File: src/rtl/vram_arb_pkg.sv
// Shared types and encodings for the SDRAM controller arbiter.
package vram_arb_pkg;

    localparam int unsigned DATA_W = 32;
    localparam int unsigned SIZE_W = 2;
    localparam int unsigned RCNT_W = 12;
    localparam int unsigned TCNT_W = 4;
    localparam int unsigned VCNT_W = 4;

    typedef enum logic [1:0] {IDLE, ISSUE, WAIT_START, WAIT_DONE} arb_state_t;
    typedef enum logic [1:0] {OWN_V, OWN_X, OWN_RF} owner_t;

    localparam logic [SIZE_W-1:0] SZ8  = 2'd0;
    localparam logic [SIZE_W-1:0] SZ16 = 2'd1;
    localparam logic [SIZE_W-1:0] SZ32 = 2'd2;

endpackage

File: src/rtl/refresh_timer.sv
// Saturating refresh age counter with registered due/urgent flags.
module refresh_timer
    import vram_arb_pkg::*;
#(
    parameter int unsigned INTERVAL = 810,
    parameter int unsigned URGENT   = 1620
) (
    input  logic clk,
    input  logic reset,
    input  logic clear,
    output logic rf_due,
    output logic rf_urg
);

    localparam logic [RCNT_W-1:0] RCNT_MAX = '1;

    logic [RCNT_W-1:0] rcnt;
    logic [RCNT_W-1:0] rcnt_nxt;

    always_comb begin
        rcnt_nxt = rcnt;
        if (clear) begin
            rcnt_nxt = '0;
        end else if (rcnt != RCNT_MAX) begin
            rcnt_nxt = rcnt + RCNT_W'(1);
        end
    end

    // Flags are derived from the next count so they always track rcnt exactly.
    always_ff @(posedge clk) begin
        if (reset) begin
            rcnt   <= '0;
            rf_due <= 1'b0;
            rf_urg <= 1'b0;
        end else begin
            rcnt   <= rcnt_nxt;
            rf_due <= (rcnt_nxt >= RCNT_W'(INTERVAL));
            rf_urg <= (rcnt_nxt >= RCNT_W'(URGENT));
        end
    end

endmodule

File: src/rtl/vram_arbiter.sv
// Two-port arbiter in front of the single-port SDRAM controller, with built-in
// refresh scheduling and a start-timeout watchdog.
module vram_arbiter
    import vram_arb_pkg::*;
#(
    parameter int unsigned ADDR_W           = 23,
    parameter int unsigned REFRESH_INTERVAL = 810,
    parameter int unsigned REFRESH_URGENT   = 1620,
    parameter int unsigned V_BURST_MAX      = 4,
    parameter int unsigned START_TIMEOUT    = 7
) (
    input  logic              clk,
    input  logic              reset,
    input  logic              v_req,
    input  logic              v_wr,
    input  logic [ADDR_W-1:0] v_addr,
    input  logic [31:0]       v_din,
    input  logic [1:0]        v_size,
    output logic              v_ack,
    output logic [31:0]       v_dout,
    input  logic              x_req,
    input  logic              x_wr,
    input  logic [ADDR_W-1:0] x_addr,
    input  logic [31:0]       x_din,
    input  logic [1:0]        x_size,
    output logic              x_ack,
    output logic [31:0]       x_dout,
    output logic              mem_read,
    output logic              mem_write,
    output logic              mem_refresh,
    output logic [ADDR_W-1:0] mem_addr,
    output logic [31:0]       mem_din,
    output logic [1:0]        mem_size,
    input  logic              mem_busy,
    input  logic [31:0]       mem_dout,
    output logic              mem_fail
);

    arb_state_t          state;
    owner_t              owner;
    logic                is_wr;
    logic [TCNT_W-1:0]   tcnt;
    logic [VCNT_W-1:0]   vcount;
    logic                rf_due;
    logic                rf_urg;
    logic                grant_c;
    owner_t              grant_own_c;
    logic                timeout_c;
    logic                done_c;

    refresh_timer #(
        .INTERVAL (REFRESH_INTERVAL),
        .URGENT   (REFRESH_URGENT)
    ) u_refresh_timer (
        .clk    (clk),
        .reset  (reset),
        .clear  (mem_refresh),
        .rf_due (rf_due),
        .rf_urg (rf_urg)
    );

    // Fixed-priority grant; X is forced once V has had V_BURST_MAX turns in a row.
    always_comb begin
        grant_c     = 1'b0;
        grant_own_c = OWN_V;
        if (state == IDLE && !mem_busy) begin
            if (rf_urg) begin
                grant_c     = 1'b1;
                grant_own_c = OWN_RF;
            end else if (x_req && vcount == VCNT_W'(V_BURST_MAX)) begin
                grant_c     = 1'b1;
                grant_own_c = OWN_X;
            end else if (v_req) begin
                grant_c     = 1'b1;
                grant_own_c = OWN_V;
            end else if (x_req) begin
                grant_c     = 1'b1;
                grant_own_c = OWN_X;
            end else if (rf_due) begin
                grant_c     = 1'b1;
                grant_own_c = OWN_RF;
            end
        end
    end

    assign timeout_c = (state == WAIT_START) && !mem_busy
                       && (tcnt == TCNT_W'(START_TIMEOUT - 1));
    assign done_c    = timeout_c || ((state == WAIT_DONE) && !mem_busy);

    always_ff @(posedge clk) begin
        if (reset) begin
            state       <= IDLE;
            owner       <= OWN_V;
            is_wr       <= 1'b0;
            tcnt        <= '0;
            vcount      <= '0;
            mem_read    <= 1'b0;
            mem_write   <= 1'b0;
            mem_refresh <= 1'b0;
            mem_addr    <= '0;
            mem_din     <= '0;
            mem_size    <= '0;
            mem_fail    <= 1'b0;
            v_ack       <= 1'b0;
            x_ack       <= 1'b0;
            v_dout      <= '0;
            x_dout      <= '0;
        end else begin
            mem_read    <= 1'b0;
            mem_write   <= 1'b0;
            mem_refresh <= 1'b0;
            v_ack       <= 1'b0;
            x_ack       <= 1'b0;

            if (!x_req || (grant_c && grant_own_c == OWN_X)) begin
                vcount <= '0;
            end else if (grant_c && grant_own_c == OWN_V
                         && vcount != VCNT_W'(V_BURST_MAX)) begin
                vcount <= vcount + VCNT_W'(1);
            end

            case (state)
                IDLE: begin
                    if (grant_c) begin
                        owner <= grant_own_c;
                        state <= ISSUE;
                        if (grant_own_c == OWN_V) begin
                            is_wr    <= v_wr;
                            mem_addr <= v_addr;
                            mem_din  <= v_din;
                            mem_size <= v_size;
                        end else if (grant_own_c == OWN_X) begin
                            is_wr    <= x_wr;
                            mem_addr <= x_addr;
                            mem_din  <= x_din;
                            mem_size <= x_size;
                        end else begin
                            is_wr <= 1'b0;
                        end
                    end
                end
                ISSUE: begin
                    mem_read    <= (owner != OWN_RF) && !is_wr;
                    mem_write   <= (owner != OWN_RF) && is_wr;
                    mem_refresh <= (owner == OWN_RF);
                    tcnt        <= '0;
                    state       <= WAIT_START;
                end
                WAIT_START: begin
                    if (mem_busy) begin
                        state <= WAIT_DONE;
                    end else if (timeout_c) begin
                        mem_fail <= 1'b1;
                        state    <= IDLE;
                    end else begin
                        tcnt <= tcnt + TCNT_W'(1);
                    end
                end
                WAIT_DONE: begin
                    if (!mem_busy) begin
                        state <= IDLE;
                    end
                end
                default: state <= IDLE;
            endcase

            // Completion (normal or timed out) acks the owner; refresh is silent.
            if (done_c) begin
                if (owner == OWN_V) begin
                    v_ack <= 1'b1;
                    if (!is_wr) begin
                        v_dout <= mem_dout;
                    end
                end else if (owner == OWN_X) begin
                    x_ack <= 1'b1;
                    if (!is_wr) begin
                        x_dout <= mem_dout;
                    end
                end
            end
        end
    end

endmodule

File: config.mk
export PLATFORM = ihp-sg13g2
export DESIGN_NAME = vram_arbiter
export DESIGN_NICKNAME = d
export VERILOG_FILES = /design/src/rtl/vram_arb_pkg.sv /design/src/rtl/refresh_timer.sv /design/src/rtl/vram_arbiter.sv
export SDC_FILE = /design/constraint.sdc
export NUM_CORES = 1
export LEC_CHECK = 0
export ABC_AREA = 1
export BUFFER_PORTS_ARGS = -buffer_cell sg13g2_buf_2
export CORE_ASPECT_RATIO = 0.5
export CORE_MARGIN = 20
export CORE_UTILIZATION = 25
export DETAILED_ROUTE_END_ITERATION = 12
export PLACE_DENSITY = 0.56
export SLEW_MARGIN = 25
export SYNTH_ARGS = -nofsm -noshare
export SYNTH_HDL_FRONTEND = slang
export SYNTH_SLANG_ARGS = --single-unit
File: constraint.sdc
create_clock -name clk -period 4.1 [get_ports clk]
set_clock_uncertainty 0.15 [all_clocks]
set_input_delay 0.205 -clock clk [delete_from_list [all_inputs] [get_ports clk]]
set_output_delay 0.205 -clock clk [all_outputs]
set_load 0.01 [all_outputs]
==> flow_summary.json, run 1 <==
{
  "outcome": "finished, violations left",
  "violations": "fanout limit",
  "use_metal3": 0.0798,
  "p_switching_uw": 988,
  "rsz0062_at_grt": "false",
  "hold_depth": 3,
  "routed_wirelength_mm": 36.0,
  "synthFlopType": "dfrbpq_1",
  "clk_latency_ns": 0.29,
  "netlist_area_mm2": 0.0128,
  "first_pass_iters": 4,
  "drc": 0,
  "io_pins": 280,
  "cp_data_arrival_time_ns": 2.60,
  "final_area_mm2": 0.0210,
  "antenna_left": 0,
  "die_w_um": 360,
  "path_cells": "nor2_1 > nand2b_1 > nor2_1 > nand3b_1 > nand2_2 > inv_1 > buf_1 > buf_1 > buf_1 > buf_1 > nand2_1 > a221oi_1 > dlygate4sd3_1",
  "cts_tree": "built",
  "synthCells": 766,
  "clockBufferDepth": 3,
  "powerDensity_mw_per_mm2": 251,
  "finalMaxSlewViolations": 0,
  "grt-ovfl-total": 0,
  "critPathSlowestCell": "dlygate4sd3_1",
  "clock_sinks": 154,
  "fin_crit_sh": 0.630,
  "synth_cell_types": 29,
  "gr-usage-metal2": 0.189,
  "p_sw_frac": 0.187,
  "postCtsSetupBuffers": 0,
  "wl_metal2_mm": 23.2,
  "intPower_mw": 4.29,
  "min_period_ns": 2.58,
  "final_cell_mix": "buf_2 (279), dfrbpq_1 (154), tiehi (154)",
  "die_area_mm2": 0.0721,
  "timing.rr.end": "mem_addr[0]",
  "track_usage": 0.0637,
  "wl_per_cell_um": 25.6,
  "r2r-start": "state[1]",
  "p_comb_frac": 0.122,
  "drt_iter0_markers": 342,
  "numCtsBuffers": 49,
  "vdd_drop_max_uv": 5580,
  "start_util": 0.258,
  "startpoint_type": "register",
  "floorplan.rows": 41,
  "top_usage_layer": "Metal2",
  "grt_max_degree": 17,
  "seqPwrFrac": 0.431,
  "slew_headroom": 0.863,
  "maxCapViolCount": 0,
  "ys_seq_area_frac": 0.588,
  "worst_pin_slew_ns": 0.344,
  "cts_resized": 0,
  "nFillCells": 3040,
  "vias": 7264,
  "cts_hold_buffers": 133,
  "worstHoldPathType": "input pin to register",
  "gp_congestion": 0.533,
  "core-area_mm2": 0.0496,
  "antennaDiodeCount": 0,
  "die_y_um": 200,
  "cp-end-kind": "register",
  "timing.critical_path.mode_cell": "buf_1",
  "clk_pin_slew_ns": 0.02,
  "path_class": "register to register",
  "rrSetupSlack_ns": 1.52,
  "hpwl_mm": 27.7,
  "fin_tns_setup_ns": 0,
  "fmax_mhz": 387,
  "place_area_mm2": 0.0166,
  "wl_metal3_mm": 11.8,
  "grt_pass1_vias": 7457,
  "htreeDepth": 5,
  "cp.required_ns": 4.12,
  "drive_gt1_frac": 0.249,
  "setup_viol": 0,
  "grt_first_pass_wirelength_mm": 52.9,
  "hold_start": "x_addr[13]",
  "rr_worst_depth": 13,
  "portBuffers": 279,
  "synth_warnings": 1,
  "tapCellCount": 0,
  "antenna_found_initial": 0,
  "ys_ff_latch": 154,
  "vias_per_cell": 5.17,
  "nets": 1555,
  "hold_end": "mem_addr[13]",
  "wl_metal4_mm": 1.01,
  "p_clk_frac": 0.447,
  "layout_commonest_cell": "buf_2",
  "hold_viol_final": 0,
  "syn_to_final_growth_pct": 63.8,
  "drv_fanout": 1,
  "avgSynthCellArea_um2": 16.7,
  "grtUsagemetal4": 0,
  "slowest_delay_ns": 0.41,
  "p_leak_nw": 1950,
  "clock-root-buffer": "buf_16",
  "worstPathMaxFanout": 8
}
## synthesized netlist by cell type (3+ instances only)
master	count	area, µm²
nand2_2	13	142
nor3_1	13	118
nand2_1	74	537
nand2b_1	5	45.4
a221oi_1	57	827
a21oi_1	135	1220
buf_1	39	283
nor2_1	32	232
and2_1	3	27.2
xnor2_1	5	72.6
inv_1	120	653
buf_2	14	127
nand3_1	4	36.3
nor2b_1	4	36.3
dfrbpq_1	154	7540
o21ai_1	74	671
nor3_2	3	49.0
## state kept, by name, indices dropped and copies added (netlist names)
signal and count:
v_ack 1, mem_read 1, mem_refresh 1, mem_write 1, owner 2, u_refresh_timer.rcnt 12, vcount 4, mem_fail 1
u_refresh_timer.rf_due 1, is_wr 1, v_dout 32, mem_addr 23, x_dout 32, u_refresh_timer.rf_urg 1, mem_din 32, state 2
mem_size 2, x_ack 1, tcnt 4
## logic make-up (layout without fill, tap and decap cells)
logic type / Yosys count / after routing / synth area share
AND/OR/NAND/NOR: 160 / 160 / 0.104
flip-flops: 154 / 154 / 0.588
buffers and inverters: 177 / 664 / 0.0863
other: 1 / 154 / 0.000566
AO/OA/AOI/OAI: 268 / 268 / 0.214
XOR/XNOR: 6 / 6 / 0.00679
## worst max-delay path, delay by kind of cell, from the launching register on
family	cells	cell delay, ns
AO/OA/AOI/OAI	1	0.08
buffers and inverters	6	1.24
AND/OR/NAND/NOR	6	0.81
flip-flops	1	0.20
## final cells by class
type,instances,area [µm²],share of cell area
Sequential cell,154,7540,0.359
Timing Repair Buffer,487,5260,0.250
Multi-Input combinational cell,434,4170,0.198
Clock buffer,49,2220,0.106
Tie cell,154,1120,0.0532
Inverter,122,668,0.0318
Clock inverter,6,32.7,0.00155
## routing by layer
layer / part of all wire / vias up
Metal5: 0 / -
Metal3: 0.33 / 165
Metal2: 0.64 / 3258
Metal1: - / 3841
Metal4: 0.028 / 0
## how the worst max path moves through the flow
stage,slack (ns),start,depth (start not counted),endpoint
after detailed placement,1.93,tcnt[1],12,v_dout[26]
after global placement,2.06,v_req,12,mem_din[18]
after floorplan,2.56,u_refresh_timer.rcnt[0],14,u_refresh_timer.rf_due
final,1.52,state[1],13,mem_addr[0]
after global routing,1.34,state[1],13,mem_addr[0]
after CTS,1.59,state[1],13,mem_addr[0]
## through the flow
stage               setup slack, ns  cells  hold slack, ns  power (mW)   util
finish                         1.52   1406          0.0111        5.28  0.423
floorplan                      2.56    919          0.0994        2.54      -
detailed placement             1.93   1217           0.145        2.79  0.334
global route                   1.34   1406         0.00576        5.46  0.423
global placement               2.06   1217           0.141        2.78  0.334
CTS                            1.59   1405        0.000193        5.31  0.423
## power groups by stage
stage / clock network [mW] / registers, mW / logic, mW
2_1_floorplan: 0 / 2.31 / 0.235
3_3_place_gp: 0 / 2.29 / 0.490
3_5_place_dp: 0 / 2.29 / 0.495
4_1_cts: 2.40 / 2.28 / 0.638
5_1_grt: 2.47 / 2.29 / 0.708
6_report: 2.36 / 2.28 / 0.643
Power figures use the tool's default switching activity.
==> inputs of run 2 (changes only) <==
--- a/config.mk
+++ b/config.mk
@@ -11,7 +11,7 @@
 export CORE_MARGIN = 20
 export CORE_UTILIZATION = 25
 export DETAILED_ROUTE_END_ITERATION = 12
-export PLACE_DENSITY = 0.56
+export PLACE_DENSITY = 0.57
 export SLEW_MARGIN = 25
 export SYNTH_ARGS = -nofsm -noshare
 export SYNTH_HDL_FRONTEND = slang
==> constraint.sdc (replaced) <==
create_clock -name clk -period 2.3 [get_ports clk]
set_clock_uncertainty 0.15 [all_clocks]
set_input_delay 0.115 -clock clk [delete_from_list [all_inputs] [get_ports clk]]
set_output_delay 0.115 -clock clk [all_outputs]
set_load 0.01 [all_outputs]
==> run 2 against run 1 <==
The run still ends with fanout limit unresolved. Worst setup slack got worse by 1.4 ns. Non-clock buffer count up 30. Sequential share of layout area down 0.67 points. Sequential power rose by 78%. Combinational power increased by 88%. Power grew 79%. Hold slack better by 0.022 ns. Via count up 1.3%. Final cell count is 2.1% higher. Die area unchanged. Wire length is 0.16% higher. Largest power group unchanged.
==> flow_summary.json, run 2 (synthesized netlist as in run 1, its figures left out) <==
{
  "layout_commonest_cell": "buf_2",
  "final_area_mm2": 0.0214,
  "hold_viol_final": 0,
  "grt_pass1_vias": 7569,
  "die_y_um": 200,
  "nets": 1585,
  "cp.required_ns": 2.32,
  "worst_pin_slew_ns": 0.274,
  "rsz0062_at_grt": "false",
  "grt_max_degree": 17,
  "wl_per_cell_um": 25.1,
  "antenna_found_initial": 0,
  "vdd_drop_max_uv": 7140,
  "die_w_um": 360,
  "io_pins": 280,
  "timing.rr.end": "mem_din[26]",
  "hpwl_mm": 27.8,
  "antenna_left": 0,
  "clk_pin_slew_ns": 0.02,
  "worstPathMaxFanout": 8,
  "rrSetupSlack_ns": 0.16,
  "clk_latency_ns": 0.29,
  "setup_viol": 0,
  "syn_to_final_growth_pct": 66.9,
  "min_period_ns": 2.14,
  "pre_cts_ws_ns": 0.460,
  "stdcell_count": 1436,
  "startpoint_type": "register",
  "hold_start": "v_req",
  "drt_iter0_markers": 450,
  "grt-ovfl-total": 0,
  "cp_data_arrival_time_ns": 2.16,
  "r2r-start": "state[1]",
  "fin_crit_sh": 0.932,
  "drv_fanout": 1,
  "dp.cells": 1227,
  "htreeDepth": 5,
  "numCtsBuffers": 49,
  "routed_wirelength_mm": 36.0,
  "fmax_mhz": 467,
  "powerDensity_mw_per_mm2": 442,
  "clock_sinks": 154,
  "drive_gt1_frac": 0.249,
  "fin_ws_ns": 0.157,
  "grt_first_pass_wirelength_mm": 53.3,
  "first_pass_iters": 5,
  "cp-end-kind": "register",
  "register_area_mm2": 0.00754,
  "fin_tns_setup_ns": 0,
  "worstHoldPathType": "input pin to register",
  "core-area_mm2": 0.0496,
  "portBuffers": 279,
  "hold_depth": 6,
  "die_area_mm2": 0.0721,
  "tapCellCount": 0,
  "path_class": "register to register",
  "vias_per_cell": 5.13,
  "nFillCells": 2970,
  "multi_input_area_mm2": 0.00417,
  "clock-root-buffer": "buf_16",
  "maxCapViolCount": 0,
  "rr_worst_depth": 10,
  "start_util": 0.258,
  "top_regs": "mem_din x32, v_dout x32, x_dout x32",
  "outcome": "finished, violations left",
  "violations": "fanout limit",
  "utilization": 0.431,
  "track_usage": 0.0637,
  "vias": 7362,
  "antennaDiodeCount": 0,
  "final_cell_mix": "buf_2 (284), dfrbpq_1 (154), tiehi (154)",
  "drc": 0,
  "finalMaxSlewViolations": 0,
  "gp_congestion": 0.538,
  "p_leak_nw": 1940,
  "slew_headroom": 0.891,
  "place_area_mm2": 0.0167,
  "clockBufferDepth": 3,
  "floorplan.rows": 41,
  "cts_tree": "built",
  "hold_end": "vcount[0]"
}
[run 2: cell count changes in the layout (fill, tap and decap cells not counted)]
cell	change
buf_4	+1
dlygate4sd3_1	+18
buf_1	+6
inv_2	+1
inv_1	-1
buf_2	+5
[run 2: worst max path at each step]
stage	startpoint	endpoint
after floorplan	u_refresh_timer.rcnt[0]	u_refresh_timer.rf_due
after global placement	state[1]	mem_addr[3]
after detailed placement	state[1]	mem_addr[1]
after CTS	state[0]	mem_addr[4]
after global routing	state[0]	mem_din[26]
final	state[1]	mem_din[26]
[run 2: power by group]
group          internal [mW]  switching [mW]
combinational          0.651           0.558
clock                   3.09            1.10
sequential              3.97          0.0893
[run 2: critical path: stages, from the launching register on]
cell and delay, ns:
dfrbpq_1 0.19, nor2_1 0.12, nand2b_1 0.11, nor2_1 0.13
nand3b_1 0.19, nand2_2 0.12, buf_2 0.16, buf_1 0.17
a21oi_1 0.09, a221oi_1 0.17, dlygate4sd3_1 0.43
[run 2: layer usage]
metal / routed length [µm] / vias up / GRT usage / part of all wire
Metal5: 0 / - / 0 / 0
Metal4: 1260 / 0 / 0.00188 / 0.035
Metal3: 12000 / 185 / 0.0815 / 0.33
Metal2: 22800 / 3272 / 0.185 / 0.63
Metal1: - / 3905 / - / -
[run 2: metrics by stage]
stage          power, mW  hold slack (ns)
5_1_grt             9.80           0.0682
4_1_cts             9.53           0.0344
6_report            9.46           0.0332
3_5_place_dp        4.96            0.145
2_1_floorplan       4.53           0.0768
3_3_place_gp        4.95            0.141
[run 2: what timing repair did]
action	in CTS	in global routing
gates resized for setup	0	2
endpoints found under the setup margin	0	35
hold endpoints to repair	133	0
setup buffers	0	2
hold buffers	152	0
[run 2: final cells by class]
type / count / area share
sequential: 154 / 0.352
timing repair buffer: 517 / 0.264
multi-input combinational: 434 / 0.195
clock buffer: 49 / 0.104
tie: 154 / 0.0522
inverter: 122 / 0.0313
clock inverter: 6 / 0.00153
==> inputs of run 3 (changes only) <==
--- a/config.mk
+++ b/config.mk
@@ -6,12 +6,13 @@
 export NUM_CORES = 1
 export LEC_CHECK = 0
 export ABC_AREA = 1
+export ABC_CLOCK_PERIOD_IN_PS = 2300
 export BUFFER_PORTS_ARGS = -buffer_cell sg13g2_buf_2
 export CORE_ASPECT_RATIO = 0.5
 export CORE_MARGIN = 20
-export CORE_UTILIZATION = 25
+export CORE_UTILIZATION = 30
 export DETAILED_ROUTE_END_ITERATION = 12
-export PLACE_DENSITY = 0.57
+export PLACE_DENSITY = 0.65
 export SLEW_MARGIN = 25
 export SYNTH_ARGS = -nofsm -noshare
 export SYNTH_HDL_FRONTEND = slang
==> run 3 against run 2 <==
The flow finishes with violations (hold timing, fanout limit). Power increased by 0.43%. Non-clock buffer count increased by 12. Largest power group unchanged. Worst setup slack got worse by 0.0037 ns. Count of clock-buffer cells in the layout unchanged. Final cell count increased by 0.84%. Largest cell class unchanged. Die area decreased by 14%. Combinational power increased by 3%.
==> flow_summary.json, run 3 (synthesized netlist as in run 1, its figures left out) <==
{
  "clock_sinks": 154,
  "core-area_mm2": 0.0408,
  "rrSetupSlack_ns": 0.17,
  "die_y_um": 186,
  "worstHoldPathType": "input pin to register",
  "die_area_mm2": 0.0619,
  "clk_latency_ns": 0.28,
  "track_usage": 0.0744,
  "violations": "hold timing, fanout limit",
  "wl_per_cell_um": 25.1,
  "clk_pin_slew_ns": 0.02,
  "worst_pin_slew_ns": 0.337,
  "min_period_ns": 2.15,
  "layout_commonest_cell": "buf_2",
  "portBuffers": 279,
  "place_area_mm2": 0.0167,
  "fin_crit_sh": 0.934,
  "vias_per_cell": 5.24,
  "top_regs": "mem_din x32, v_dout x32, x_dout x32",
  "drive_gt1_frac": 0.250,
  "grt-ovfl-total": 0,
  "worstPathMaxFanout": 8,
  "tapCellCount": 0,
  "powerDensity_mw_per_mm2": 442,
  "cp.required_ns": 2.32,
  "outcome": "finished, violations left",
  "grt_first_pass_wirelength_mm": 53.5,
  "antenna_found_initial": 0,
  "floorplan.rows": 37,
  "slew_headroom": 0.866,
  "htreeDepth": 5,
  "first_pass_iters": 5,
  "drt_iter0_markers": 453,
  "routed_wirelength_mm": 36.4,
  "finalMaxSlewViolations": 0,
  "utilization": 0.527,
  "cts_tree": "built",
  "start_util": 0.314,
  "path_class": "input pin to register",
  "fmax_mhz": 466,
  "hold_viol_final": 1,
  "cp_data_arrival_time_ns": 2.17,
  "rsz0062_at_grt": "false",
  "drv_fanout": 1,
  "vdd_drop_max_uv": 10600,
  "maxCapViolCount": 0,
  "fin_ws_ns": 0.153,
  "cp-end-kind": "register",
  "startpoint_type": "input pin",
  "p_leak_nw": 1400,
  "clockBufferDepth": 3,
  "whs_ns": -0.00309,
  "fin_total_pwr_mw": 9.50,
  "final_area_mm2": 0.0215,
  "syn_to_final_growth_pct": 67.6,
  "clock-root-buffer": "buf_16",
  "antenna_left": 0,
  "setup_viol": 0,
  "final_cell_mix": "buf_2 (284), tiehi (154), dfrbpq_1 (153)",
  "io_pins": 280,
  "grt_pass1_vias": 7576,
  "hpwl_mm": 27.1,
  "vias": 7582,
  "numCtsBuffers": 49,
  "nets": 1597,
  "grt_max_degree": 17,
  "antennaDiodeCount": 0,
  "drc": 0,
  "die_w_um": 332,
  "stdcell_count": 1448,
  "dp.cells": 1229,
  "pre_cts_ws_ns": 0.323,
  "gp_congestion": 0.587,
  "fin_tns_setup_ns": 0
}
[run 3: critical path, cell delays in order]
cell and delay (ns):
dlygate4sd3_1 0.37, buf_2 0.09, nand2b_2 0.12, nor2_2 0.09, nand3b_1 0.18, nand2_2 0.16, buf_1 0.16, buf_1 0.19
a21oi_1 0.12, a221oi_1 0.17, dlygate4sd3_1 0.41
[run 3: worst paths after layout]
path / to / startpoint / cells after the start
worst min-delay path: tcnt[0] / reset / 4
worst min register to register: mem_read / is_wr / 1
worst max register to register: mem_din[4] / vcount[0] / 10
worst max-delay path: mem_size[0] / mem_busy / 11
[run 3: timing repair]
action | CTS | global route
hold buffers | 150 | 1
gates resized for setup | 0 | 8
setup buffers | 0 | 14
endpoints found under the setup margin | 0 | 49
hold endpoints to repair | 129 | 1
[run 3: cell type report]
class	count	area (µm²)
clock buffers	49	2220
clock inverters	6	32.7
fillers	2192	19300
inverters	122	670
multi-input cells	434	4190
flip-flops and latches	154	7550
tie cells	154	1120
repair buffers	529	5720
[run 3: where the power goes]
group          internal (mW)  total [mW]  switching [mW]
logic                  0.664        1.25           0.581
registers               3.97        4.06          0.0880
clock network           3.09        4.20            1.11
total                   7.73        9.50            1.78
[run 3: metal layers]
layer   global-route usage  vias up  wire, µm
Metal5                   0        -        25
Metal1                   -     3927         -
Metal4             0.00697        8      2000
Metal3              0.0935      258     12500
Metal2               0.213     3389     21800
